===== src/rtl/result_bus_arbiter.sv =====
// Result bus arbiter: grants one execution unit per cycle onto the registered CDB.
// Define RESULT_BUS_ROUND_ROBIN_EN for round-robin; default build is fixed priority.
package result_bus_pkg;
  typedef struct packed {
    logic lt;
    logic gt;
    logic eq;
    logic so;
    logic ov;
    logic ca;
  } cond_exception_t;
endpackage

module result_bus_arbiter
  import result_bus_pkg::*;
#(
  parameter int NUM_UNITS   = 4,
  parameter int RS_ID_WIDTH = 5
) (
  input  logic                                  clk,
  input  logic                                  rst,
  input  logic [NUM_UNITS-1:0]                  unit_valid,
  output logic [NUM_UNITS-1:0]                  unit_ready,
  input  logic [NUM_UNITS-1:0][RS_ID_WIDTH-1:0] unit_rs_id,
  input  logic [NUM_UNITS-1:0][4:0]             unit_reg_addr,
  input  logic [NUM_UNITS-1:0][31:0]            unit_result,
  input  cond_exception_t [NUM_UNITS-1:0]       unit_cr0_xer,
  output logic                                  cdb_valid,
  output logic [RS_ID_WIDTH-1:0]                cdb_rs_id,
  output logic [4:0]                            cdb_reg_addr,
  output logic [31:0]                           cdb_result,
  output cond_exception_t                       cdb_cr0_xer
);

  localparam int PW = $clog2(NUM_UNITS);
  localparam logic [PW-1:0] LAST = PW'(NUM_UNITS - 1);

  logic [PW-1:0] start;
  logic [PW-1:0] cidx;
  logic [PW-1:0] gidx;
  logic          any;

`ifdef RESULT_BUS_ROUND_ROBIN_EN
  logic [PW-1:0] last_grant;

  // Reset to the top index so unit 0 is searched first.
  always_ff @(posedge clk or negedge rst) begin
    if (!rst) begin
      last_grant <= LAST;
    end else if (any) begin
      last_grant <= gidx;
    end
  end

  assign start = (last_grant == LAST) ? '0 : last_grant + 1'b1;
`else
  assign start = '0;
`endif

  // Circular search from start; first valid unit wins.
  always_comb begin
    unit_ready = '0;
    gidx       = '0;
    any        = 1'b0;
    cidx       = start;
    for (int k = 0; k < NUM_UNITS; k++) begin
      if (rst && !any && unit_valid[cidx]) begin
        unit_ready[cidx] = 1'b1;
        gidx             = cidx;
        any              = 1'b1;
      end
      cidx = (cidx == LAST) ? '0 : cidx + 1'b1;
    end
  end

  always_ff @(posedge clk or negedge rst) begin
    if (!rst) begin
      cdb_valid    <= 1'b0;
      cdb_rs_id    <= '0;
      cdb_reg_addr <= '0;
      cdb_result   <= '0;
      cdb_cr0_xer  <= '0;
    end else begin
      cdb_valid <= any;
      if (any) begin
        cdb_rs_id    <= unit_rs_id[gidx];
        cdb_reg_addr <= unit_reg_addr[gidx];
        cdb_result   <= unit_result[gidx];
        cdb_cr0_xer  <= unit_cr0_xer[gidx];
      end
    end
  end

endmodule


===== config.mk =====
export PLATFORM = ihp-sg13g2
export DESIGN_NAME = result_bus_arbiter
export DESIGN_NICKNAME = d
export VERILOG_FILES = /design/src/rtl/result_bus_arbiter.sv
export SDC_FILE = /design/constraint.sdc
export NUM_CORES = 1
export LEC_CHECK = 0
export ABC_AREA = 1
export BUFFER_PORTS_ARGS = -buffer_cell sg13g2_buf_4
export CORE_ASPECT_RATIO = 1.1
export CORE_MARGIN = 20
export CORE_UTILIZATION = 43
export CTS_CLUSTER_SIZE = 4
export DETAILED_ROUTE_END_ITERATION = 16
export PLACE_DENSITY_LB_ADDON = 0.25
export SKIP_LAST_GASP = 1
export SLEW_MARGIN = 0
export SYNTH_ARGS = -nofsm -noshare
export SYNTH_HDL_FRONTEND = slang
export SYNTH_SLANG_ARGS = --single-unit

===== constraint.sdc =====
create_clock -name clk -period 1 [get_ports clk]
set_input_delay 0.05 -clock clk [delete_from_list [all_inputs] [get_ports clk]]
set_output_delay 0.05 -clock clk [all_outputs]
set_load 0.02 [all_outputs]

## Yosys cells after proc, flatten, opt, wreduce, memory -nomap -nowiden

Index checks and enable logic that the tools add are counted.

| cells by class | value |
|---|---|
| reduce and logical (&&, ||, !) cells | 10 |
| mux-type cells | 19 |
| order comparisons | 1 |

Operator list:

| kind | number |
|---|---|
| binary-select mux 32 bit (select 2 bit) | 1 |
| 2-to-1 mux 32 bit | 1 |
| binary-select mux 5 bit (select 2 bit) | 2 |
| binary-select mux 6 bit (select 2 bit) | 1 |
| 2-to-1 mux 5 bit | 2 |
| logical AND 1 bit | 7 |
| 2-to-1 mux 1 bit | 6 |
| 2-to-1 mux 2 bit | 3 |
| 2-to-1 mux 6 bit | 1 |
| 2-to-1 mux 4 bit | 1 |
| logical NOT 1 bit | 3 |
| < comparator 2 x 3 -> 1 bit (second input constant) | 1 |
| 2-to-1 mux 3 bit | 1 |

| storage, ports and cells | value |
|---|---|
| bits in registers | 49 |
| output and inout port bits | 53 |
| input bits | 198 |

## Depth between registers and ports, before layout

Gate-level depths: netlist of run 1.

| logic depth | value |
|---|---|
| word-level depth | 16 |
| mapped depth | 13 |
| gate-level depth less buffers | 10 |

## Worst setup path after synthesis of run 1

Ideal clock, no wire load.

| timing path | value |
|---|---|
| path kind | input to register |
| start | in unit_valid[0] |
| end | reg cdb_cr0_xer[0] in the netlist's numbering |
| arrival | 0.824 ns |
| stages | 11 |
| setup slack | 0.059 ns |
| setup time | 0.117 ns |
| buffers on the path | 4 |
| required time | 0.883 ns |
| cells stage by stage | o21ai_1 nand3_1 buf_4 nand2_2 buf_8 buf_16 buf_16 nand2_2 nand3_1 nand2_1 nand2_1 |

| between the ends | value |
|---|---|
| cells in the longest elaborated chain, start to end | 16 |
| elaborated cells between the ends (all ways) | 19 |
| those cells by class | mux: 9; reduce/logical: 10 |

RTL lines:

| what | line | text |
|---|---|---|
| from (decl) | 22 | `input logic [NUM_UNITS-1:0] unit_valid,` |
| logical AND 1 bit * | 67 | `if (rst && !any && unit_valid[cidx]) begin` |
| 2-to-1 mux 1 bit * | 67 |  |
| logical NOT 1 bit | 67 |  |
| logical AND 1 bit (2 in series) | 67 |  |
| 2-to-1 mux 1 bit | 67 |  |
| logical NOT 1 bit | 67 |  |
| logical AND 1 bit (2 in series) | 67 |  |
| 2-to-1 mux 1 bit | 67 |  |
| logical NOT 1 bit | 67 |  |
| logical AND 1 bit (2 in series) | 67 |  |
| 2-to-1 mux 2 bit | 67 |  |
| binary-select mux 6 bit (select 2 bit) | 89 | `cdb_cr0_xer <= unit_cr0_xer[gidx];` |
| 2-to-1 mux 6 bit (not written as such) | 89 |  |
| to (signal assigned) | 89 |  |
| to (decl) | 32 | `output cond_exception_t cdb_cr0_xer` |

Every way passes the cells marked *; elsewhere a longest branch is shown, timed or not. The select of a mux whose other input is x is not followed.
A chain may end at the register's enable or synchronous reset.

## Worst setup path after layout of run 1

| timing path | value |
|---|---|
| start | in unit_valid[2] |
| end | reg cdb_rs_id[1] |

| between the ends | value |
|---|---|
| cells in the longest elaborated chain, start to end | 8 |
| elaborated cells between the ends (all ways) | 10 |
| those cells by class | mux: 6; reduce/logical: 4 |

RTL lines:

| what | line | text |
|---|---|---|
| logical AND 1 bit * | 67 |  |
| 2-to-1 mux 1 bit | 67 |  |
| logical NOT 1 bit | 67 |  |
| logical AND 1 bit (2 in series) | 67 |  |
| 2-to-1 mux 2 bit | 67 |  |
| binary-select mux 5 bit (select 2 bit) | 86 | `cdb_rs_id <= unit_rs_id[gidx];` |
| 2-to-1 mux 5 bit (not written as such) | 86 |  |
| to (signal assigned) | 86 |  |
| to (decl) | 29 | `output logic [RS_ID_WIDTH-1:0] cdb_rs_id,` |

Marked as above.

==> reports/metrics.csv, run 1 <==
metric,value,unit
outcome,"complete, no violations",
cp.arrival,1.07,ns
finalMaxSlewViolations,0,
postSynthNetCount,843,
crit_path_capture_type,register,
worst_hold_path_type,in2reg,
routed_wl,24470,um
metal4_usage,0.2295,%
placement.io_buffers,250,
grt_antenna_before_repair,0,
crit_chain,buf_4 -> inv_1 -> nor2_1 -> nand2_2 -> nand3_1 -> nand2_2 -> buf_16 -> buf_16 -> buf_16 -> buf_16 -> nand2_2 -> nand3_1 -> nand2_2 -> nand2_2,
grt_use_metal2,28.11,%
gr_overflow_total,0,
cells_after_synthesis,645,
shortest_period_the_worst_path_allows,0.9495,ns
yosysTopAreaCellShare,32.19,%
tritoncts.num_buffers,9,
critPathRequiredTime,1.12,ns
gp_congestion,0.6091,
flow.area_growth_from_synthesis,65.91,%
reg2reg_depth,2,
power.leakage,389.3,nW
wl_per_cell,24.85,um
grt_max_degree,9,
drt-vias-per-instance,5.162,
clock_sinks,49,
io_pins,251,
use_metal3,16.83,%
num_vias,5085,
dpl.hpwl,21270,um
fin_worst_skew,0,ns
drv.max_cap_violation_count,0,
setup-tns-final,0,ns
hold_bufs_at_cts,0,
pins_over_their_fanout_limit,0,
firstDrtPassIters,4,
initial_core_util,44.99,%
dp_cells,967,
timing.fmax,1053,MHz
worst_setup_path_start_kind,input pin,
synth.cell_area,0.007457,mm2
power.density_cell_area,500.6,mW/mm2
r2r_slack,0.57,ns
placed_area,0.01204,mm2
syn_area_per_cell,11.56,um2
worst_path_most_repeated_cell,nand2_2,
setup_viol,0,
ctsRootBufferMaster,buf_4,
synth.largest_area_cell,dfrbpq_1,
finalInstanceArea,0.01237,mm2
synth.top_cells.by_area,"dfrbpq_1, nand2_1, nand3_1",
ys_seq_elements,49,
hold_viol_final,0,
fp-row-count,35,
finalNetCount,1178,
final_util,74.65,%
clk-insertion-delay-late,0.23,ns
coreArea,0.01657,mm2
grt_pass1_wl,36550,um
ys.warnings.count,1,
final_cell_count_no_fill,985,
yosys.cell_types.count,16,
floorplan.die_area,0.02949,mm2
fin_worst_hold_slack,0.05527,ns
worst-setup-path-type,in2reg,
cp_slowest_stage_delay,0.10,ns
worst_ir_drop_vdd,16900,uV
detail_route.drc_violations,0,
first_global_vias,5203,
path_clk_slew,0.05,ns
clk_path_buf_depth,2,
min_delay_path_depth,5,
grtUsageTotal,11.00,%
cts_tree,done,
chipHeight,178.1,um
post_route_cells_drive_above_1_share,39.19,%
antenna_cells,0,
yosysSeqAreaShare,32.19,%
global_route.peak_usage_layer,Metal2,
tightest_slew,0.2532,ns
most_frequent_cells_in_the_layout,"nand2_1, buf_4, nand3_1",
layout_commonest_cell,nand2_1,
finalCritPeriodShare,94.95,%
finalWorstSetupSlack,0.05045,ns
relSlewSlack,89.90,%
critPathMaxFanout,8,
violation_count_after_the_first_detailed_routing_iteration,216,
fp.dieW,165.6,um
pre_cts_slack,-0.7675,ns
final_antenna_net_count,0,
tapCellCount,0,
cts_htree_levels,3,
critPathSlowestCell,nand2_2,
totalPowerFinal,6.194,mW
path summary, 6_finish.rpt:
path                                                   end                       start
worst min-delay path            cdb_result[27]$_DFFE_PN0P_             unit_result[59]
worst min register to register  cdb_result[12]$_DFFE_PN0P_  cdb_result[12]$_DFFE_PN0P_
worst max register to register  cdb_cr0_xer[0]$_DFFE_PN0P_  cdb_cr0_xer[0]$_DFFE_PN0P_
max in group asynchronous       cdb_result[15]$_DFFE_PN0P_                         rst
min in group asynchronous        cdb_result[4]$_DFFE_PN0P_                         rst
worst max-delay path              cdb_rs_id[1]$_DFFE_PN0P_               unit_valid[2]
synthesized netlist by cell type, drive strengths merged:
cell    instances
nand2         341
nand3          98
inv            57
a21oi          49
dfrbpq         49
buf            48
nor2            2
o21ai           1
final cells by class:
cell class | count | area [um2]
Fill cell | 775 | 4202
Inverter | 57 | 317.5
Timing Repair Buffer | 372 | 5476
Clock buffer | 9 | 130.6
Sequential cell | 49 | 2400
Clock inverter | 7 | 38.10
Multi-Input combinational cell | 491 | 4010
what timing repair did:
item	in CTS	in global routing
gates resized for setup	7	10
setup endpoints to repair	28	21
gates cloned	0	0
pin swaps	0	6
setup buffers	0	3
routing by layer:
layer | wire length (um) | vias to the layer above
Metal1 | - | 2724
Metal2 | 13170 | 2242
Metal5 | 44 | -
Metal3 | 10630 | 117
Metal4 | 624 | 2
worst max-delay path: cells and delay by family:
family | cells | cell delay [ns]
buf+inv | 6 | 0.44
simple gates | 8 | 0.58
registers in the layout (all words and copies together), names as in the netlist:
register / cells
cdb_result: 32
cdb_rs_id: 5
cdb_valid: 1
cdb_reg_addr: 5
cdb_cr0_xer: 6
logic make-up (layout without fill, tap and decap cells):
kind of cell | Yosys count | in the layout | share of synthesized area [%]
AOI/OAI and AO/OA | 50 | 50 | 6.156
buffers and inverters | 105 | 445 | 14.26
DFF | 49 | 49 | 32.19
and+or+nand+nor | 441 | 441 | 47.40
report_power, final:
group	total (mW)	internal [mW]	switching, mW
registers	3.14	3.02	0.119
clock network	0.817	0.353	0.464
logic	2.24	1.24	0.995
Note: power is estimated with default switching activity, not from simulation.
==> run 2, diff against run 1 <==
--- a/config.mk
+++ b/config.mk
@@ -9,10 +9,11 @@
 export BUFFER_PORTS_ARGS = -buffer_cell sg13g2_buf_4
 export CORE_ASPECT_RATIO = 1.1
 export CORE_MARGIN = 20
-export CORE_UTILIZATION = 43
+export CORE_UTILIZATION = 48
 export CTS_CLUSTER_SIZE = 4
 export DETAILED_ROUTE_END_ITERATION = 16
 export PLACE_DENSITY_LB_ADDON = 0.25
+export SETUP_SLACK_MARGIN = 0.02
 export SKIP_LAST_GASP = 1
 export SLEW_MARGIN = 0
 export SYNTH_ARGS = -nofsm -noshare
==> constraint.sdc (replaced) <==
create_clock -name clk -period 0.9 [get_ports clk]
set_input_delay 0.045 -clock clk [delete_from_list [all_inputs] [get_ports clk]]
set_output_delay 0.045 -clock clk [all_outputs]
set_load 0.02 [all_outputs]
==> reports/metrics.csv, run 2 (same netlist as run 1, synthesis figures left out) <==
metric,value,unit,change
outcome,"complete, but fails checks",,
failed_checks,setup timing,,
finalMaxSlewViolations,0,,unchanged
most_frequent_cells_in_the_layout,"nand2_1, buf_4, nand3_1",,
power.leakage,287.4,nW,-26%
placed_area,0.01194,mm2,-0.87%
worst_hold_path_type,in2reg,,
dp_cells,967,,unchanged
grt_antenna_before_repair,0,,unchanged
drt-vias-per-instance,5.497,,+6.5%
cts_htree_levels,3,,unchanged
gr_overflow_total,0,,unchanged
wl_per_cell,26.89,um,+8.2%
initial_core_util,50.42,%,+5.4 points
num_vias,5431,,+6.8%
setup-tns-final,-0.006967,ns,-0.006967 ns
fin_worst_skew,0,ns,unchanged
drv.max_cap_violation_count,0,,unchanged
final.fill_count,530,,-32%
fp-row-count,33,,-5.7%
fp.dieW,158.8,um,-4.1%
setup_viol,1,,+1
ctsRootBufferMaster,buf_4,,
post_route_cells_drive_above_1_share,40.69,%,+1.5 points
power.density_cell_area,557.3,mW/mm2,+11%
antenna_cells,0,,unchanged
hold_viol_final,0,,unchanged
layout_commonest_cell,nand2_1,,
dpl.hpwl,21770,um,+2.4%
grt_pass1_wl,38170,um,+4.4%
final_cell_count_no_fill,988,,+0.30%
cp.arrival,1.02,ns,-0.05 ns
floorplan.die_area,0.02712,mm2,-8.0%
reg.largest.list,"cdb_result: 32 flops, cdb_cr0_xer: 6 flops",,
first_global_vias,5326,,+2.4%
largest_register_ff_count,32,,unchanged
final_antenna_net_count,0,,unchanged
chipHeight,170.7,um,-4.1%
worst_ir_drop_vdd,21900,uV,+30%
shortest_period_the_worst_path_allows,0.9070,ns,
flow.area_growth_from_synthesis,68.66,%,
tritoncts.num_buffers,9,,unchanged
finalInstanceArea,0.01258,mm2,+1.7%
finalWorstSetupSlack,-0.006967,ns,-0.05742 ns
critPathMaxFanout,8,,unchanged
routed_wl,26570,um,+8.6%
timing.fmax,1103,MHz,
coreArea,0.01479,mm2,-11%
clock_sinks,49,,unchanged
grt_setup_unrepaired,yes,,
violation_count_after_the_first_detailed_routing_iteration,420,,+94%
pins_over_their_fanout_limit,0,,unchanged
tapCellCount,0,,unchanged
hold_bufs_at_cts,0,,unchanged
worst-setup-path-type,in2reg,,
placement.io_buffers,250,,unchanged
io_pins,251,,unchanged
tightest_slew,0.2529,ns,-0.0002699 ns
grt_max_degree,9,,unchanged
clk_path_buf_depth,2,,unchanged
gp_congestion,0.6154,,+1.0%
relSlewSlack,89.91,%,about the same
clk-insertion-delay-late,0.23,ns,about the same
largest_register,cdb_result,,
grtUsageTotal,12.52,%,+1.5 points
crit_path_capture_type,register,,
finalNetCount,1181,,+0.25%
finalCritPeriodShare,100.8,%,
firstDrtPassIters,5,,+1
worst_setup_path_start_kind,input pin,,
detail_route.drc_violations,0,,unchanged
path_clk_slew,0.06,ns,about the same
critPathRequiredTime,1.02,ns,-0.10 ns
cts_tree,done,,
run 2: what timing repair did:
item	4_1_cts	5_1_grt
setup buffers	0	5
hold endpoints to repair	0	0
pin swaps	3	14
endpoints found under the setup margin	3	43
resized for setup	9	53
run 2: final cells by class:
type / count / area (um2) / area share [%]
clock buffers: 9 / 130.6 / 1.039
clock inverters: 7 / 38.10 / 0.3029
inverters: 57 / 330.2 / 2.626
multi-input cells: 491 / 4077 / 32.41
flip-flops and latches: 49 / 2400 / 19.09
repair buffers: 375 / 5601 / 44.53
run 2: through the flow:
step | setup slack (ns) | hold WS, ns | power (mW) | util [%]
global placement | -0.1445 | 0.2825 | 5.855 | 80.73
global route | -0.04201 | 0.03533 | 7.311 | 85.04
finish | -0.006967 | 0.05093 | 7.009 | 85.04
CTS | 0.02007 | 0.03759 | 6.883 | 82.25
detailed placement | -0.2210 | 0.2851 | 5.932 | 80.73
floorplan | -0.02427 | 0.1420 | 4.520 | -
run 2: final timing paths:
kind | start | endpoint | slack [ns] | cells past startpoint
setup / recovery | unit_valid[1] | cdb_result[21]$_DFFE_PN0P_ | -0.007 | 10
hold / removal | unit_reg_addr[8] | cdb_reg_addr[3]$_DFFE_PN0P_ | 0.05 | 5
setup reg to reg | cdb_result[12]$_DFFE_PN0P_ | cdb_result[12]$_DFFE_PN0P_ | 0.42 | 2
hold reg to reg | cdb_result[24]$_DFFE_PN0P_ | cdb_result[24]$_DFFE_PN0P_ | 0.30 | 2
max in group asynchronous | rst | cdb_result[26]$_DFFE_PN0P_ | 0.15 | 4
min in group asynchronous | rst | cdb_result[20]$_DFFE_PN0P_ | 0.16 | 2
run 2: power breakdown:
group          internal (mW)  switching (mW)  total [mW]
Sequential              3.35           0.147        3.50
Combinational           1.41            1.15        2.56
Clock                  0.394           0.555       0.949
run 2: worst max-delay path: stages:
cell     delay, ns
buf_8         0.06
o21ai_1       0.13
nand3_1       0.16
nand2_2       0.11
buf_8         0.12
buf_16        0.08
nand2_1       0.05
a21oi_1       0.09
nand2_1       0.10
nand2_1       0.06
run 2: metal layers:
layer	wire length [um]	global-route usage (%)
Metal4	1647	0.8242
Metal3	10530	17.73
Metal2	14390	33.88
Metal5	5	0
==> run 3, diff against run 2 <==
--- a/config.mk
+++ b/config.mk
@@ -7,7 +7,7 @@
 export LEC_CHECK = 0
 export ABC_AREA = 1
 export BUFFER_PORTS_ARGS = -buffer_cell sg13g2_buf_4
-export CORE_ASPECT_RATIO = 1.1
+export CORE_ASPECT_RATIO = 0.9
 export CORE_MARGIN = 20
 export CORE_UTILIZATION = 48
 export CTS_CLUSTER_SIZE = 4
==> reports/metrics.csv, run 3 (same netlist as run 1, synthesis figures left out) <==
metric,value,unit,change
routed_wl,27040,um,+1.8%
grt_pass1_wl,36320,um,-4.8%
cts_htree_levels,3,,unchanged
cp.arrival,1.05,ns,+0.03 ns
worst-setup-path-type,in2reg,,
tapCellCount,0,,unchanged
timing.fmax,1060,MHz,-3.9%
worst_setup_path_start_kind,input pin,,
reg.largest.list,"cdb_result: 32 flops, cdb_cr0_xer: 6 flops",,
cts_tree,done,,
critPathBufInv,5,,+2
final.fill_count,514,,-3.0%
path_clk_slew,0.06,ns,about the same
dpl.hpwl,21130,um,-3.0%
clk-insertion-delay-late,0.23,ns,about the same
placement.io_buffers,250,,unchanged
power.leakage,276.9,nW,-3.7%
ctsRootBufferMaster,buf_4,,
grt_setup_unrepaired,yes,,
final_antenna_net_count,0,,unchanged
shortest_period_the_worst_path_allows,0.9437,ns,+0.03671 ns
reg2reg_depth,2,,unchanged
fp-row-count,30,,-9.1%
flow.area_growth_from_synthesis,73.80,%,
crit_cells,10,,unchanged
fin_worst_skew,0,ns,unchanged
num_vias,5479,,+0.88%
detail_route.drc_violations,0,,unchanged
tightest_slew,0.2379,ns,-0.01509 ns
critPathRequiredTime,1.01,ns,about the same
clk_path_buf_depth,2,,unchanged
coreArea,0.01486,mm2,+0.48%
floorplan.die_area,0.02712,mm2,about the same
layout_commonest_cell,buf_4,,
finalMaxSlewViolations,0,,unchanged
cp_slowest_stage_delay,0.14,ns,-0.02 ns
gr_overflow_total,0,,unchanged
setup-tns-final,-0.04690,ns,-0.03993 ns
relSlewSlack,90.51,%,+0.60 points
hold_viol_final,0,,unchanged
cp_top_family,buffers and inverters,,
hold_bufs_at_cts,0,,unchanged
initial_core_util,50.18,%,-0.24 points
first_global_vias,5360,,+0.64%
gp_congestion,0.6039,,-1.9%
pins_over_their_fanout_limit,0,,unchanged
post_route_cells_drive_above_1_share,47.68,%,+7.0 points
crit_chain,buf_4 -> o21ai_1 -> buf_1 -> a21oi_2 -> inv_2 -> buf_8 -> buf_8 -> nand3_1 -> nand2_2 -> nand2_1,,
failed_checks,setup timing,,
io_pins,251,,unchanged
worst_hold_path_type,in2reg,,
largest_register,cdb_result,,
worst_ir_drop_vdd,11790,uV,-46%
min_delay_path_depth,5,,unchanged
drv.max_cap_violation_count,0,,unchanged
antenna_cells,0,,unchanged
firstDrtPassIters,5,,unchanged
power.density_cell_area,552.8,mW/mm2,-0.81%
worst_r2r_startpoint,cdb_result[14]$_DFFE_PN0P_,,
grt_max_degree,9,,unchanged
setup_viol,2,,+1
critPathMaxFanout,8,,unchanged
end_of_the_worst_register_to_register_path,cdb_result[14]$_DFFE_PN0P_,,
finalNetCount,1183,,+0.17%
pre_cts_slack,-0.8074,ns,-0.5864 ns
drt-vias-per-instance,5.534,,+0.68%
tritoncts.num_buffers,9,,unchanged
finalCritPeriodShare,104.9,%,+4.1 points
final_cell_count_no_fill,990,,+0.20%
final_util,87.22,%,+2.2 points
crit_path_capture_type,register,,
origin_of_the_worst_min_delay_path,unit_result[34],,
outcome,"complete, but fails checks",,
worst_path_most_repeated_cell,buf_8,,
chipHeight,158.2,um,-7.3%
clock_sinks,49,,unchanged
grt_antenna_before_repair,0,,unchanged
r2r_slack,0.37,ns,-0.05 ns
violation_count_after_the_first_detailed_routing_iteration,297,,-29%
largest_register_ff_count,32,,unchanged
critPathSlowestCell,a21oi_2,,
dp_cells,968,,+0.10%
grtUsageTotal,11.94,%,-0.58 points
hold-path-endpoint,cdb_result[2]$_DFFE_PN0P_,,
finalWorstSetupSlack,-0.04368,ns,-0.03671 ns
wl_per_cell,27.31,um,+1.5%
fp.dieW,171.4,um,+7.9%
most_frequent_cells_in_the_layout,"buf_4, nand2_1, nand3_1",,
## run 3: changes by cell type in the layout (fill, tap and decap cells not counted), sizes merged
| cell | previous run | this run |
|---|---|---|
| buf | 384 | 386 |
## run 3: stage by stage
| stage | hold WS [ns] | power (mW) | area, um2 |
|---|---|---|---|
| floorplan | 0.1420 | 4.520 | 7461 |
| global placement | 0.2830 | 5.765 | 11660 |
| detailed placement | 0.2849 | 5.843 | 11700 |
| CTS | 0.04532 | 6.819 | 12120 |
| global route | 0.03731 | 7.430 | 12960 |
| finish | 0.05064 | 7.165 | 12960 |
## run 3: cell type report
class                      instances  area (um2)  area share [%]
timing repair buffer             377        5726           44.18
multi-input combinational        491        4344           33.52
sequential                        49        2400           18.52
inverter                          57       321.1           2.478
clock buffer                       9       130.6           1.008
clock inverter                     7       38.10          0.2940
## run 3: repair_timing
item / in CTS / in global routing
pin swaps: 5 / 41
setup buffers: 5 / 3
endpoints found under the setup margin: 31 / 50
resized for setup: 36 / 131
## run 3: worst reg2reg max path: cells and delay by family, from the launching register on
kind	cells	stage delay (ns)
and+or+nand+nor	2	0.18
DFF	1	0.23
## run 3: where the power goes
group | switching, mW | total [mW] | internal [mW]
Clock | 0.561 | 0.956 | 0.394
Combinational | 1.24 | 2.72 | 1.48
Sequential | 0.138 | 3.49 | 3.35
## run 3: worst max-delay path by stage
stage | start | end | slack, ns
detailed placement | rst | cdb_result[29]$_DFFE_PN0P_ | -0.81
floorplan | unit_valid[1] | cdb_reg_addr[0]$_DFFE_PN0P_ | -0.02
global route | unit_valid[1] | cdb_result[14]$_DFFE_PN0P_ | -0.08
finish | unit_valid[0] | cdb_result[14]$_DFFE_PN0P_ | -0.04
global placement | rst | cdb_reg_addr[0]$_DFFE_PN0P_ | -0.22
CTS | rst | cdb_result[29]$_DFFE_PN0P_ | -0.005
## run 3: layer usage
layer / global-route usage [%] / vias up / wire length [um]
Metal1: - / 2727 / -
Metal2: 30.64 / 2493 / 13990
Metal3: 18.13 / 259 / 11070
Metal4: 0.6379 / 0 / 1979
Metal5: 0 / - / 0
